File: config.mk
export PLATFORM = asap7
export DESIGN_NAME = compare_result_buffer
export DESIGN_NICKNAME = d
export VERILOG_FILES = /design/src/rtl/compare_pkg.sv /design/src/rtl/sync_fifo.sv /design/src/rtl/compare_result_buffer.sv
export SDC_FILE = /design/constraint.sdc
export NUM_CORES = 1
export LEC_CHECK = 0
export BUFFER_PORTS_ARGS = -buffer_cell BUFx4_ASAP7_75t_R
export CAP_MARGIN = 15
export CORE_MARGIN = 1.2
export CORE_UTILIZATION = 35
export CORNER = WC
export DETAILED_ROUTE_END_ITERATION = 16
export PLACE_DENSITY = 0.6
export SLEW_MARGIN = 20
export SYNTH_ARGS = -nofsm -noshare
export SYNTH_HDL_FRONTEND = slang
export SYNTH_SLANG_ARGS = --single-unit
File: constraint.sdc
# times in ps, capacitances in fF
create_clock -name clk -period 660 [get_ports clk]
set_input_delay 66 -clock clk [delete_from_list [all_inputs] [get_ports clk]]
set_output_delay 66 -clock clk [all_outputs]
set_load 2 [all_outputs]
File: src/rtl/compare_pkg.sv
// Shared definitions for the comparator core and its result buffer:
// the result codes the core emits and the buffer FSM state encoding.
package compare_pkg;

    // Result codes produced on the comparator's c output.
    localparam logic [15:0] CODE_GT      = 16'd1;
    localparam logic [15:0] CODE_EQ      = 16'd2;
    localparam logic [15:0] CODE_EQ_NEST = 16'd3;

    // RUN moves words normally; FLUSH drains the FIFO one entry per cycle.
    typedef enum logic {
        RUN   = 1'b0,
        FLUSH = 1'b1
    } crb_state_e;

endpackage

File: src/rtl/sync_fifo.sv
// Single-clock FIFO with level tracking. The head entry is read
// combinationally so that a word written in one cycle is visible at the
// head in the next cycle. 'drop' discards the head without a consumer,
// which the owner uses to drain the FIFO during a flush.
module sync_fifo #(
    parameter int WIDTH = 16,
    parameter int DEPTH = 8
) (
    input  logic                     clk,
    input  logic                     rst,
    input  logic                     push,
    input  logic [WIDTH-1:0]         push_data,
    input  logic                     pop,
    input  logic                     drop,
    output logic [$clog2(DEPTH):0]   level,
    output logic [WIDTH-1:0]         head_data
);

    localparam int AW = $clog2(DEPTH);
    localparam int LW = AW + 1;

    logic [WIDTH-1:0] mem_q [DEPTH];
    logic [AW-1:0]    wr_ptr_q;
    logic [AW-1:0]    rd_ptr_q;
    logic [LW-1:0]    level_q;
    logic [LW-1:0]    level_d;
    logic             advance;

    // Pop and drop both retire the head entry; the owner never asserts both.
    assign advance   = pop | drop;
    assign level     = level_q;
    assign head_data = mem_q[rd_ptr_q];

    // Occupancy: a simultaneous push and retire leaves it unchanged.
    always_comb begin
        level_d = level_q;
        if (push && !advance) begin
            level_d = level_q + LW'(1);
        end else if (!push && advance) begin
            level_d = level_q - LW'(1);
        end
    end

    // Storage write; no reset so the array maps onto plain memory.
    always_ff @(posedge clk) begin
        if (push) begin
            mem_q[wr_ptr_q] <= push_data;
        end
    end

    // Pointers wrap modulo DEPTH by natural overflow; full/empty come from level.
    always_ff @(posedge clk or posedge rst) begin
        if (rst) begin
            wr_ptr_q <= '0;
            rd_ptr_q <= '0;
            level_q  <= '0;
        end else begin
            if (push) begin
                wr_ptr_q <= wr_ptr_q + AW'(1);
            end
            if (advance) begin
                rd_ptr_q <= rd_ptr_q + AW'(1);
            end
            level_q <= level_d;
        end
    end

endmodule

File: src/rtl/compare_result_buffer.sv
// Result buffer behind the comparator core: queues result words in a FIFO,
// hands them on with valid/ready, classifies each accepted word into
// saturating counters and supports a flush that drains all stored entries.
module compare_result_buffer
    import compare_pkg::*;
#(
    parameter int WIDTH = 16,
    parameter int DEPTH = 8,
    parameter int CNT_W = 16
) (
    input  logic                   clk,
    input  logic                   rst,
    input  logic                   in_valid,
    output logic                   in_ready,
    input  logic [WIDTH-1:0]       in_data,
    output logic                   out_valid,
    input  logic                   out_ready,
    output logic [WIDTH-1:0]       out_data,
    input  logic                   flush,
    output logic [$clog2(DEPTH):0] level,
    output logic [CNT_W-1:0]       cnt_gt,
    output logic [CNT_W-1:0]       cnt_eq,
    output logic [CNT_W-1:0]       cnt_data,
    output logic                   cnt_sat
);

    localparam int LW = $clog2(DEPTH) + 1;

    crb_state_e              state_q;
    logic                    running;
    logic [LW-1:0]           fifo_level;
    logic [WIDTH-1:0]        head_data;
    logic                    push_hs;
    logic                    pop_hs;
    logic                    drop;
    logic [2:0]              hit;
    logic [2:0][CNT_W-1:0]   cnt_q;
    logic [2:0][CNT_W-1:0]   cnt_d;
    logic                    cnt_sat_q;
    logic                    cnt_sat_d;

    assign running   = (state_q == RUN);
    assign out_valid = running && (fifo_level != '0);
    assign pop_hs    = out_valid && out_ready;
    // A full FIFO still accepts when the head leaves in the same cycle.
    assign in_ready  = running && ((fifo_level < LW'(DEPTH)) || pop_hs);
    assign push_hs   = in_valid && in_ready;
    assign drop      = !running && (fifo_level != '0);
    assign out_data  = out_valid ? head_data : '0;
    assign level     = fifo_level;

    sync_fifo #(
        .WIDTH (WIDTH),
        .DEPTH (DEPTH)
    ) u_fifo (
        .clk       (clk),
        .rst       (rst),
        .push      (push_hs),
        .push_data (in_data),
        .pop       (pop_hs),
        .drop      (drop),
        .level     (fifo_level),
        .head_data (head_data)
    );

    // Control FSM: a flush in RUN lets that cycle's handshakes finish first;
    // FLUSH ends once the last entry is being discarded (or none is left).
    always_ff @(posedge clk or posedge rst) begin
        if (rst) begin
            state_q <= RUN;
        end else begin
            case (state_q)
                RUN: begin
                    if (flush) begin
                        state_q <= FLUSH;
                    end
                end
                FLUSH: begin
                    if (fifo_level <= LW'(1)) begin
                        state_q <= RUN;
                    end
                end
                default: state_q <= RUN;
            endcase
        end
    end

    // Classify the incoming word: index 0 = a>b, 1 = equal/nested, 2 = data.
    always_comb begin
        hit    = '0;
        hit[0] = (in_data == WIDTH'(CODE_GT));
        hit[1] = (in_data == WIDTH'(CODE_EQ)) || (in_data == WIDTH'(CODE_EQ_NEST));
        hit[2] = !(hit[0] || hit[1]);
    end

    // Counter next state: increment on accept, hold at all-ones; sticky flag.
    always_comb begin
        cnt_d     = cnt_q;
        cnt_sat_d = cnt_sat_q;
        for (int i = 0; i < 3; i++) begin
            if (push_hs && hit[i] && (cnt_q[i] != '1)) begin
                cnt_d[i] = cnt_q[i] + CNT_W'(1);
            end
            if (cnt_d[i] == '1) begin
                cnt_sat_d = 1'b1;
            end
        end
    end

    // Counter registers; only reset clears them, flush leaves them alone.
    always_ff @(posedge clk or posedge rst) begin
        if (rst) begin
            cnt_q     <= '0;
            cnt_sat_q <= 1'b0;
        end else begin
            cnt_q     <= cnt_d;
            cnt_sat_q <= cnt_sat_d;
        end
    end

    assign cnt_gt   = cnt_q[0];
    assign cnt_eq   = cnt_q[1];
    assign cnt_data = cnt_q[2];
    assign cnt_sat  = cnt_sat_q;

endmodule
# Yosys cells after proc, flatten, opt, wreduce, memory -nomap -nowiden
# Memory sizes are Yosys's and may differ from the RTL's.
# Cells that the tools add are included.
dict set report op_classes {
  n_addsub 7
  n_lt_le_gt_ge 2
  eq_ne 9
  mux 14
  bitwise_logic 2
  reduce_logical 22
}
# cell count
set ops {}
lappend ops {{two-way mux 16 bit} 4}
lappend ops {{adder 16 x 1 -> 16 bit, second input constant} 3}
lappend ops {{equality test 16 bit, second input constant} 3}
lappend ops {{!= test 16 bit, second input constant} 3}
lappend ops {{equality test 16 x 2 -> 1 bit, second input constant} 2}
lappend ops {{equality test 16 x 1 -> 1 bit, second input constant} 1}
lappend ops {{logical AND 1 bit} 13}
lappend ops {{two-way mux 4 bit} 2}
lappend ops {{two-way mux 1 bit} 7}
lappend ops {{adder 3 x 1 -> 3 bit, second input constant} 2}
lappend ops {{adder 4 x 1 -> 4 bit, second input constant} 1}
lappend ops {{<= comparator 4 x 1 -> 1 bit, second input constant} 1}
lappend ops {{less-than comparator 4 bit, second input constant} 1}
lappend ops {{nonzero test 4 bit} 1}
lappend ops {{subtractor 4 x 1 -> 4 bit, second input constant} 1}
lappend ops {{zero test 1 bit} 3}
lappend ops {{logical OR 1 bit} 3}
lappend ops {{nonzero test 3 bit} 1}
lappend ops {{case mux 1 bit (2 select lines)} 1}
lappend ops {{nonzero test 2 bit} 1}
lappend ops {{NOT 1 bit} 1}
lappend ops {{OR 1 bit} 1}
dict set report totals {
  ff_bits 60
  mem_bits_rw 128
  inputBits 21
  output_inout_bits 71
  wordCells 65
  n_memories 1
}
# name depth width rd rd_ports_with_merged_regs wr line_no
set memory_table {}
lappend memory_table {u_fifo.mem_q 8 16 1 0 1 sync_fifo.sv:22} ;# logic [WIDTH-1:0] mem_q [DEPTH];

# Logic depth before layout (Yosys ltp)
# Gate-level depths: netlist of the first run.
dict set report depth {
  word_depth 13
  mapped_depth 9
  mapped_depth_nobuf 7
}

# Cells and area by module
# Synthesis of the first run repeated with hierarchy kept, for this count alone.
dict set report unflattened {
  hier_cells 989
  area_unflattened_um2 132.751
}
# mod instances cells_per_inst area_each_um2 seq_area_each_um2
set by_module_without_submodules {}
lappend by_module_without_submodules {sync_fifo 1 696 91.038 41.116}
lappend by_module_without_submodules {compare_result_buffer 1 293 41.713 18.954}

# Worst setup path after synthesis of the first run
# No wires, ideal clock.
dict set report synth_path {
  kind {reg-to-reg}
  start {reg u_fifo.level_q[3], in the netlist u_fifo.level[3]}
  end {reg cnt_sat_q, in the netlist cnt_sat}
  setup_time_ps 34.5
  t_arrival_ps 510.8
  required_ps 625.5
  slack_ps 114.7
  stages_incl_launch_ff 9
  n_path_buf 1
  period_less_slack_ps 545.3
  path_cell_list {DFFASRHQNx1 > NOR2x1 > OR2x2 > AO221x1 > BUFx2 > OR5x1 > XNOR2x2 > AND4x1 > AO211x2}
}
# element line_no
set synth_lines {}
lappend synth_lines {{start: declaration} sync_fifo.sv:25} ;# logic [LW-1:0] level_q;
lappend synth_lines {{start signal: assignment} sync_fifo.sv:64} ;# level_q <= level_d;
lappend synth_lines {{end signal: assignment} compare_result_buffer.sv:117} ;# cnt_sat_q <= cnt_sat_d;
lappend synth_lines {{end: declaration} compare_result_buffer.sv:39} ;# logic cnt_sat_q;

# Final worst setup path of the first run
dict set report layout_path {
  start {reg u_fifo.rd_ptr_q[1]}
  end {out out_data[3]}
}
dict set report layout_via {
  elab_chain_cells 2
}
# element line_no
set layout_rtl {}
lappend layout_rtl {{start: declaration} sync_fifo.sv:24} ;# logic [AW-1:0] rd_ptr_q;
lappend layout_rtl {{start signal: assignment} sync_fifo.sv:62} ;# rd_ptr_q <= rd_ptr_q + AW'(1);
lappend layout_rtl {{memory (8 x 16 bit)} -}
lappend layout_rtl {{two-way mux 16 bit} compare_result_buffer.sv:49} ;# assign out_data = out_valid ? head_data : '0;
lappend layout_rtl {{end: declaration} compare_result_buffer.sv:18} ;# output logic [WIDTH-1:0] out_data,
# No other way between the ends.

==> impl.org, run 1 <==
** Status
- Outcome :: complete, no violations

** Layout
- Fill cells in the final layout number 1887.
- Net count of the finished layout :: 1202
- Commonest cells after routing, fill and taps aside :: 132 x INVx1, 128 x DFFHQNx1, 104 x AO21x1
- Area growth from synthesis to layout :: 15.2%
- Cell area after layout :: 156 um2
- Diode insertion count for antenna repair :: 0
- Share of layout cells above drive strength 1 :: 29.4%
- Most common library cell in the layout ignoring fill and taps :: INVx1

** Setup path
- Data arrives at the worst endpoint at 555 ps.
- Grouping stages by cell kind, the critical path spends the most delay in buffers and inverters.
- Buf/Inv on CP :: 3
- Startpoint class of the critical path :: register
- Required time of the critical path :: 594 ps
- Critical Path Sink Type :: output port
- The critical path in this run is classified as register to output port.
- The slowest stage of the critical path belongs to the cell DFFASRHQNx1.
- Critical path cell sequence :: INVx1, BUFx2, OA211x2, OR3x1, AND3x1, BUFx4
- CP peak stage delay :: 88 ps
- Biggest fanout along the worst timing path :: 26

** Die
- Standard-cell row count :: 72
- Overall die height :: 22.1 um
- The floorplan step defined a die boundary enclosing 487 um2.
- For this design the top-level I/O count stands at 92.
- Die Span X :: 22.1 um
- The floorplan step defined a core boundary enclosing 381 um2.
- Initial cell density of the core :: 35.6%

** GRT
- The first global-routing pass estimated 4.52 mm of wire.
- All-Layer GR Usage :: 7.31%
- Sum of overflow across all layers after global routing :: 0
- Vias in the first global route :: 8409
- Maximum number of pins on one net before global-route repair :: 53

** Placed design
- Pre-CTS setup slack :: 82.4 ps
- RD Place Congestion :: 0.539
- HPWL after detailed placement :: 1.98 mm
- Number of input and output port buffers inserted :: 91
- In this run the cell area measured after placement is 149 um2.

** Routing
- In this run the top signal layer used is M5.
- In the routed design, unresolved DRC markers number 0.
- M2 wire length :: 1.23 mm
- Pre-antenna DRT Iters :: 4
- Wire length on M3 :: 1.36 mm
- Number of nets with antenna violations after routing :: 0
- The first routing iteration left 155 violations.
- Routed wl M4 :: 250 um
- DR WL/cell :: 2.16 um
- Vias per cell :: 7.00
- Summed over all layers, the routed wires come to 2.90 mm.
- Number of vias in the routed layout :: 9367

** Clocking
- The clock reaches the later pin of the worst-skew pair after 131 ps.
- Clock tree from TritonCTS :: done
- The tree is rooted in a BUFx4.
- Counting the buffers created by CTS gives 17.
- Sinks on Clock Net :: 188
- After clock tree synthesis, the clock-pin slew on the worst setup and hold paths is 29 ps.
- H-tree depth :: 4
- Number of buffers on the longest clock path :: 2

** Pwr
- Worst voltage drop across the vdd grid :: 2.36 mV
- The analysis attributes to cell leakage a power of 1760 nW.
- Combinational logic is responsible for 41.2% of the overall power.
- Power density over the cells :: 8040 nW/um2
- Clk pwr share :: 17.5%
- Overall Power :: 1.26 mW
- Summed over all nets, the switching power comes to 0.408 mW.
- Switching power as a share of total power :: 32.5%
- P_int :: 0.846 mW
- Sequential share of power :: 41.3%

** STA
- The final critical path takes up 94.2% of the cycle.
- Post-route minimum period :: 621 ps
- Based on the critical path, the design can be clocked at up to 1.61 GHz.
- In this run the tightest slew margin relative to its limit is 25.1%.
- Count of endpoints failing setup in the final report :: 0
- Worst hold-check slack :: 15.1 ps
- Clock skew on the completed layout was measured at 10.4 ps.
- The count of final max-slew check failures came to 0.
- The final-report hold violation count is 0.
- At the pin with the least slew margin, the transition time is 240 ps.
- Setup repair after global routing missed its margin :: no
- Aggregate negative setup slack :: 0 ps
- Post-layout worst setup margin :: 38.6 ps

** Synthesis
- Warning count from the yosys run :: 1
- Basic-gate share of the synthesized area counting and, or, nand and nor cells :: 24.5%
- The cell area that synthesis handed to floorplanning was 136 um2.
- The synthesized netlist devotes 18.7% of its cell area to compound gates.
- Averaged over all synthesized cells, the footprint is 0.131 um2.
- For this run, the leading register cell type out of synthesis is DFFHQNx1.
- Parity-gate share of the synthesized area counting xor and xnor cells :: 4.14%
- Synth unique cells :: 32
- Count of state elements after synthesis :: 188
- By area, the combinational part of the netlist is dominated by simple AND/OR/NAND/NOR gates.
- Sequential elements use 44.3% of the synthesized area.
- Async SR Flop Fraction :: 31.9%
- Cell count after synthesis :: 1038
- Adder and majority gate portion of the synthesized area :: 0%

** Run
- Number of max-capacitance violations reported :: 0

** Hold path
- The worst hold path belongs to the class primary input to register.
==> through the flow <==
stage / cells / util [%]
finish: 1338 / 41.0
global route: 1338 / 41.0
CTS: 1336 / 40.9
detailed placement: 1285 / 39.0
global placement: 1281 / 38.9
floorplan: 1097 / -
==> cells in the mapped netlist (9+ instances only) <==
master | n | area, um2
DFFHQNx1 | 128 | 37.3
NAND2x1 | 100 | 8.75
XNOR2x2 | 34 | 5.45
OR5x1 | 11 | 1.28
AO21x1 | 104 | 9.10
DFFASRHQNx1 | 60 | 22.7
AND3x1 | 26 | 2.27
AND2x2 | 15 | 1.31
OAI21x1 | 12 | 1.40
OR4x1 | 22 | 2.25
OA21x2 | 56 | 5.72
BUFx2 | 64 | 4.67
BUFx3 | 9 | 0.787
OR3x1 | 56 | 4.90
AND4x1 | 15 | 1.53
NOR2x1 | 97 | 8.49
INVx1 | 133 | 5.82
OA211x2 | 65 | 7.58
==> registers in the layout, summed over array words and instances, names as in the netlist <==
name             count
u_fifo.mem_q       128
cnt_data            16
cnt_eq              16
cnt_gt              16
u_fifo.level         4
u_fifo.rd_ptr_q      3
u_fifo.wr_ptr_q      3
cnt_sat              1
state_q              1
==> routing by layer <==
layer / up-vias / GRT usage, %
M1: 3677 / -
M4: 56 / 2.42
M5: 0 / 1.45
M7: - / 0
M2: 5167 / 17.8
M3: 467 / 14.1
M6: 0 / 0
==> path summary, 6_finish.rpt <==
check	from	to	slack, ps	cells after the start
max in group asynchronous	rst	cnt_gt[9]$_DFF_PP0_	467	4
min	in_data[12]	u_fifo.mem_q[4][12]$_DFFE_PP_	15	3
max	u_fifo.rd_ptr_q[1]$_DFFE_PP0P_	out_data[3]	39	6
min reg2reg	cnt_data[15]$_DFF_PP0_	cnt_data[15]$_DFF_PP0_	90	1
min in group asynchronous	rst	cnt_data[8]$_DFF_PP0_	24	3
max reg2reg	cnt_eq[0]$_DFF_PP0_	cnt_sat$_DFFE_PP0P_	70	7
==> power by group through the flow <==
stage | registers, mW | logic, mW | clock network [mW]
global route | 0.526 | 0.547 | 0.231
floorplan | 0.519 | 0.439 | 0
finish | 0.519 | 0.518 | 0.219
detailed placement | 0.530 | 0.511 | 0
global placement | 0.529 | 0.505 | 0
CTS | 0.521 | 0.515 | 0.222
==> area by class of cell <==
class / instances / area [um2] / share of cell area [%]
Timing Repair Buffer: 138 / 13.4 / 8.55
Multi-Input combinational cell: 643 / 64.1 / 41.1
Clock inverter: 11 / 1.76 / 1.13
Clock buffer: 21 / 4.16 / 2.66
Sequential cell: 188 / 60.1 / 38.5
Tap cell: 144 / 4.20 / 2.69
Tie cell: 60 / 2.62 / 1.68
Inverter: 133 / 5.85 / 3.74
==> tightest hold or removal path, stage by stage <==
cell and delay, ps:
BUFx2 23, BUFx4 44, AO21x1 34
==> logic make-up (layout without fill, tap and decap cells) <==
| kind of cell | after synthesis | count (layout) |
|---|---|---|
| simple gates | 361 | 361 |
| compound gates | 247 | 247 |
| buf+inv | 206 | 303 |
| flops | 188 | 188 |
| xor+xnor | 35 | 35 |
| other cells | 1 | 60 |
==> timing repair <==
item,4_1_cts,5_1_grt
setup buffers,0,2
gates resized for setup,0,1
hold buffers,19,0
endpoints found under the setup margin,0,11
hold endpoints to repair,169,0
Note: power is estimated with default switching activity, not from simulation.
==> run 2: changes to the inputs <==
PLACE_DENSITY = 0.64   (was 0.6)
clock period = 590 ps   (was 660 ps; I/O delays follow)
==> impl.org, run 2 (synthesized netlist as in run 1, its figures left out) <==
** Routing
- Number of nets with antenna violations after routing :: 0 (unchanged)
- Vias per cell :: 7.03 (+0.35%)
- The residual DRC count is 0 (unchanged).
- The routed wire length is 2.95 mm (+2.0%).
- The detailed-route wire length per cell is 2.18 um (+0.62%).
- Initial detailed-routing violation count :: 233 (+50%)
- The number of iterations in the first detailed-routing pass was 4 (unchanged).
- The M2 wire length came to 1.23 mm (about the same).
- Wire length on M3 :: 1.42 mm (+4.2%)
- The wire length on M4 is 256 um (+2.4%).
- Number of vias in the routed layout :: 9526 (+1.7%)

** Pwr
- The worst-case vdd ir drop was 3.02 mV (+28%).
- Static Leakage :: 1820 nW (+3.6%)
- The power density relative to cell area was 9110 nW/um2 (+13%).

** STA
- Setup repair after global routing missed its margin :: yes
- The final number of setup-violating endpoints is 0 (unchanged).
- Static timing analysis puts the maximum clock frequency at 1.73 GHz.
- The smallest clock period supported by the final layout is computed as 576 ps.
- Final period utilization :: 97.7%
- Post-layout worst setup margin :: 13.5 ps (-25.1 ps)
- Worst setup skew after layout :: 8.70 ps (-1.72 ps)
- Transition at the pin with the smallest max-transition slack :: 227 ps (-12.4 ps)
- The count of final max-slew check failures was 0 (unchanged).
- Max transition margin :: 28.9% (+3.9 points)
- The final-report hold violation count was 0 (unchanged).

** Setup path
- The most critical setup path has its startpoint at u_fifo.rd_ptr_q[0]$_DFFE_PP0P_.
- In this design, the largest share of critical-path delay is due to buffers and inverters.
- The worst register-to-register path ends at cnt_sat$_DFFE_PP0P_.
- Number of cell instances on the worst register-to-register path :: 7 (unchanged)
- The logic depth of the worst path, buffers included is 7 (+1).
- CP peak stage delay :: 100 ps (+11 ps)
- Startpoint class of the critical path :: register
- Reg-to-reg critical path startpoint :: cnt_eq[14]$_DFF_PP0_
- Arrival time of data at the critical path endpoint :: 517 ps (-38 ps)
- The reg2reg setup slack was 16 ps (-55 ps).
- Library cell contributing the largest single delay on the critical path :: DFFASRHQNx1
- Critical Path Sink Type :: output port
- Required time of the critical path :: 531 ps (-63 ps)
- Buf/Inv on CP :: 3 (unchanged)
- The critical path goes through BUFx6f, BUFx10, NAND2x1, OA211x2, OR3x1, AND3x1, BUFx4.
- Last element of the critical path :: out_data[14]
- Worst setup path class :: register to output port
- The worst-path maximum fanout came to 15 (-42%).

** Die
- Die Area :: 487 um2 (unchanged)
- Overall die height :: 22.1 um (unchanged)
- The horizontal die dimension was 22.1 um (unchanged).
- The initial cell density of the core was 35.6% (unchanged).
- The number of top-level pins is 92 (unchanged).
- The number of cell rows was 72 (unchanged).
- Standard cell core area :: 381 um2 (unchanged)

** Placed design
- HPWL after detailed placement :: 1.89 mm (-4.5%)
- The cell count after placement was 1301 (+1.2%).
- RD Place Congestion :: 0.540 (+0.20%)
- Number of input and output port buffers inserted :: 91 (unchanged)
- The worst-case setup slack after placement came to 28.0 ps (-54.4 ps).

** Hold path
- The worst hold path belongs to the class primary input to register.
- Startpoint of the most critical hold path :: in_data[7]
- Cells on Worst Hold Path :: 3 (unchanged)

** Layout
- Register containing the most flip-flops in the final layout :: u_fifo.mem_q
- Commonest cells after routing, fill and taps aside :: 132 x INVx1, 128 x DFFHQNx1, 104 x AO21x1
- Number of flip-flops in the largest register :: 128 (unchanged)
- The area growth from synthesis to layout is 17.5%.
- The final core area utilization was 41.8% (+0.80 points).
- The ratio of cells with drive above 1 in the final layout was 30.4% (+1.0 points).
- Most common library cell in the layout ignoring fill and taps :: INVx1
- Net count of the finished layout :: 1220 (+1.5%)
- Count of non-filler cells in the finished layout :: 1356 (+1.3%)
- Diode insertion count for antenna repair :: 0 (unchanged)

** Clocking
- Worst skew pair latency :: 130 ps (about the same)
- CTS buffer count :: 17 (unchanged)
- CTS root buf :: BUFx4
- TritonCTS built the clock tree.
- The clock sink count is 188 (unchanged).
- The total number of H-tree levels is 4 (unchanged).
- Clock edge transition at the registers on the reported setup and hold paths :: 31 ps (about the same)
- The worst-case clock buffer depth came to 2 (unchanged).

** Status
- The flow ran to the end, and the final reports show no timing, DRC or antenna violations.

** GRT
- Maximum number of pins on one net before global-route repair :: 72 (+36%)
- Vias in the first global route :: 8521 (+1.3%)
- Global-route wire length before repair :: 4.44 mm (-1.9%)
- Sum of overflow across all layers after global routing :: 0 (unchanged)
- All-Layer GR Usage :: 7.15% (-0.16 points)

** Run
- The number of maximum-capacitance constraint violations was 0 (unchanged).
==> run 2: worst min-delay path: stages <==
cell	delay [ps]
BUFx2	23
BUFx4	45
AO21x1	35
==> run 2: report_power, final <==
| part | total (mW) | internal, mW | leakage [nW] | switching (mW) |
|---|---|---|---|---|
| sequential | 0.576 | 0.490 | 570 | 0.0852 |
| clock | 0.272 | 0.148 | 125 | 0.124 |
| combinational | 0.603 | 0.344 | 1130 | 0.258 |
| total | 1.45 | 0.982 | 1820 | 0.467 |
==> run 2: per-stage QoR <==
step / setup TNS [ps] / total power [mW] / cell area (um2) / hold slack, ps
after floorplan: 0 / 1.07 / 138 / 63.6
after global placement: 0 / 1.16 / 149 / 85.1
after detailed placement: 0 / 1.16 / 150 / 85.9
after CTS: 0 / 1.43 / 158 / 6.97
after global routing: -15.8 / 1.50 / 159 / 0.869
final: 0 / 1.45 / 159 / 10.2
==> run 2: what timing repair did <==
action,4_1_cts,5_1_grt
endpoints found under the hold margin,169,0
gates cloned,0,4
setup buffers,0,1
gates resized for setup,6,20
hold buffers,18,0
endpoints found under the setup margin,16,16
==> run 2: cell type report <==
| class | count | area (um2) |
|---|---|---|
| Tap cell | 144 | 4.20 |
| Clock inverter | 10 | 2.23 |
| Tie cell | 60 | 2.62 |
| Timing Repair Buffer | 156 | 15.3 |
| Multi-Input combinational cell | 643 | 64.1 |
| Sequential cell | 188 | 60.1 |
| Inverter | 133 | 5.85 |
| Clock buffer | 22 | 4.86 |
| Fill cell | 1850 | 222 |
==> run 2: layer usage <==
metal / up-vias / share of wire, % / global-route usage, %
M1: 3713 / - / -
M2: 5313 / 42 / 17.0
M3: 456 / 48 / 14.3
M4: 44 / 8.7 / 2.28
M5: 0 / 1.5 / 1.35
M6: 0 / 0 / 0
M7: - / 0 / 0
==> run 2: worst min-delay path by stage <==
stage               slack [ps]                       endpoint
global route               0.9   u_fifo.mem_q[4][7]$_DFFE_PP_
detailed placement          86         cnt_data[15]$_DFF_PP0_
CTS                          7  u_fifo.mem_q[1][11]$_DFFE_PP_
global placement            85         cnt_data[15]$_DFF_PP0_
finish                      10   u_fifo.mem_q[4][7]$_DFFE_PP_
floorplan                   64              state_q$_DFF_PP0_
==> run 3: changes to the inputs <==
PLACE_DENSITY = default   (was 0.64)
==> impl.org, run 3 (synthesized netlist as in run 1, its figures left out) <==
** Setup path
- The arrival time at the worst endpoint is 517 ps (about the same).
- STA classifies the critical path startpoint as a register.
- The reg2reg setup slack is 25 ps (+10 ps).
- Reg-to-reg critical path startpoint :: cnt_eq[3]$_DFF_PP0_
- Worst setup path class :: register to output port
- The required time at the worst-slack endpoint is 531 ps (about the same).
- Biggest fanout along the worst timing path :: 38 (+23)
- The most critical setup path has its startpoint at u_fifo.rd_ptr_q[0]$_DFFE_PP0P_.
- Critical Path Sink Type :: output port

** Routing
- Pre-antenna DRT Iters :: 3 (-1)
- The average vias per placed instance was 7.00 (-0.37%).
- The starting DRC count in detailed routing is 239 (+2.6%).
- The detailed-route wire length per cell came to 2.18 um (+0.23%).
- The antenna violation net count after detailed routing is 0 (unchanged).
- Residual DRC count :: 0 (unchanged)
- Total detailed-routing wirelength :: 2.97 mm (+0.75%)
- Number of vias in the routed layout :: 9540 (+0.15%)

** Clocking
- The clock sink count was 188 (unchanged).
- CTS placed an instance of BUFx4 at the clock tree root.
- The clock latency of the later-clocked register in the worst-skew pair is 130 ps (about the same).
- The clock buffer count from CTS is 17 (unchanged).
- Clock edge transition at the registers on the reported setup and hold paths :: 28 ps (-2 ps)
- The total number of H-tree levels was 4 (unchanged).
- The worst-case clock buffer depth is 2 (unchanged).
- TritonCTS built the clock tree.

** Die
- The number of cell rows was 72 (unchanged).
- The placeable core region is 381 um2 (unchanged).
- The die footprint came to 487 um2 (unchanged).
- Die Span X :: 22.1 um (unchanged)
- Overall die height :: 22.1 um (unchanged)
- Initial cell density of the core :: 35.6% (unchanged)
- The number of top-level pins came to 92 (unchanged).

** Layout
- Final design utilization :: 42.0% (+0.18 points)
- Register containing the most flip-flops in the final layout :: u_fifo.mem_q
- Most common library cell in the layout ignoring fill and taps :: INVx1
- Diode insertion count for antenna repair :: 0 (unchanged)
- The ratio of cells with drive above 1 in the final layout is 30.9% (+0.48 points).
- Count of non-filler cells in the finished layout :: 1363 (+0.52%)
- In the layout the commonest cells are 131 x INVx1, 128 x DFFHQNx1, 104 x AO21x1.
- Net count of the finished layout :: 1227 (+0.57%)
- The number of flip-flops in the largest register came to 128 (unchanged).
- Compared with the post-synthesis result, the final layout area differs by 18.0%.

** STA
- The setup clock skew after layout is 9.59 ps (+0.892 ps).
- Fmax :: 1.74 GHz (about the same)
- Transition at the pin with the smallest max-transition slack :: 217 ps (-10.2 ps)
- The setup TNS was 0 ps (unchanged).
- The worst slack on hold paths was 9.13 ps (-1.11 ps).
- Final period utilization :: 97.7% (about the same)
- Final Max Tran Viols :: 0 (unchanged)
- The final number of setup-violating endpoints came to 0 (unchanged).
- Post-route minimum period :: 576 ps (-0.294 ps)
- The final-report hold violation count is 0 (unchanged).
- Max transition margin :: 32.1% (+3.2 points)

** Pwr
- Sequential share of power :: 39.6% (about the same)
- The switching power came to 0.460 mW (-1.6%).
- Power density over the cells :: 9090 nW/um2 (-0.22%)
- The fraction of power spent switching nets came to 31.6% (-0.58 points).
- P_int :: 0.992 mW (+1.1%)
- Overall Power :: 1.45 mW (+0.22%)
- Combinational share of power :: 41.1% (-0.5 points)
- The fraction of power consumed by the clock network came to 19.3% (+0.6 points).
- The cell leakage power was 1850 nW (+1.5%).
- The worst-case vdd ir drop is 3.34 mV (+11%).

** GRT
- Vias in the first global route :: 8466 (-0.65%)
- The global-route M3 utilization came to 14.3% (about the same).
- Sum of overflow across all layers after global routing :: 0 (unchanged)
- The total track usage is 7.34% (+0.19 points).
- Maximum number of pins on one net before global-route repair :: 77 (+6.9%)
- The first-pass GRT wire length came to 4.54 mm (+2.4%).
- M2 is the most crowded layer.
- The global-route M2 utilization came to 17.7% (+0.77 points).
- The M4 global-route usage is 2.39% (+0.11 points).

** Placed design
- RD Place Congestion :: 0.534 (-1.0%)
- Placed cells :: 1311 (+0.77%)
- Number of input and output port buffers inserted :: 91 (unchanged)
- The half-perimeter wire length of the detailed placement result was 1.97 mm (+4.4%).

** Hold path
- Worst Hold Class :: primary input to register
- The startpoint identified for the worst hold timing path is in_data[12].

** Run
- Number of max-capacitance violations reported :: 0 (unchanged)

** Status
- The run finished with clean final reports.
[run 3: changes by cell type in the layout (fill, tap and decap cells not counted), moves of 2 or more]
cell	change
BUFx10	-5
BUFx12f	+3
BUFx2	+6
BUFx24	+2
BUFx4f	-3
BUFx6f	+4
CKINVDCx8	-2
INVx3	+2
INVx5	+2
[run 3: cell type report]
type	count	area, um2
clock buffers	22	5.32
fillers	1803	221
inverters	133	5.88
tie cells	60	2.62
multi-input cells	643	64.1
repair buffers	163	16.0
clock inverters	10	1.65
well taps	144	4.20
flip-flops and latches	188	60.1
[run 3: worst max-delay path: stages, from the launching register on]
cell         delay [ps]
DFFASRHQNx1          97
BUFx6f               41
BUFx8                57
OA211x2              58
OR3x1                47
AND3x1               34
BUFx4                46
[run 3: worst paths after layout]
kind                                                 end  cells past startpoint
max                                          out_data[4]                      6
min                        u_fifo.mem_q[1][12]$_DFFE_PP_                      3
max reg2reg                          cnt_sat$_DFFE_PP0P_                      7
min reg2reg                       cnt_data[15]$_DFF_PP0_                      1
max in group asynchronous    u_fifo.level[0]$_DFFE_PP0P_                      8
min in group asynchronous            cnt_eq[5]$_DFF_PP0_                      5
[run 3: metrics by stage]
step           worst slack, ps  area (um2)
2_1_floorplan             44.7         138
3_3_place_gp              35.8         150
3_5_place_dp              35.7         150
4_1_cts                   3.34         159
5_1_grt                  -4.54         160
6_report                  13.8         160
[run 3: routing by layer]
layer	vias up	wire length (um)	part of all wire (%)
M1	3727	-	-
M2	5357	1250	42
M3	408	1430	48
M4	48	240	8.1
M5	0	49	1.6
M6	0	0	0
M7	-	0	0
[run 3: repair_timing]
item                       in CTS  in global routing
gates resized for setup         9                 11
setup endpoints to repair      16                 16
hold endpoints to repair      116                  8
pin swaps                       0                  0
hold buffers                   14                  2
cloned                          0                  1
setup buffers                   0                  1
[run 3: power by group through the flow]
stage | Sequential, mW | Combinational, mW | Clock (mW)
global route | 0.583 | 0.629 | 0.293
global placement | 0.584 | 0.575 | 0
floorplan | 0.581 | 0.490 | 0
finish | 0.575 | 0.598 | 0.280
CTS | 0.576 | 0.586 | 0.284
detailed placement | 0.585 | 0.581 | 0
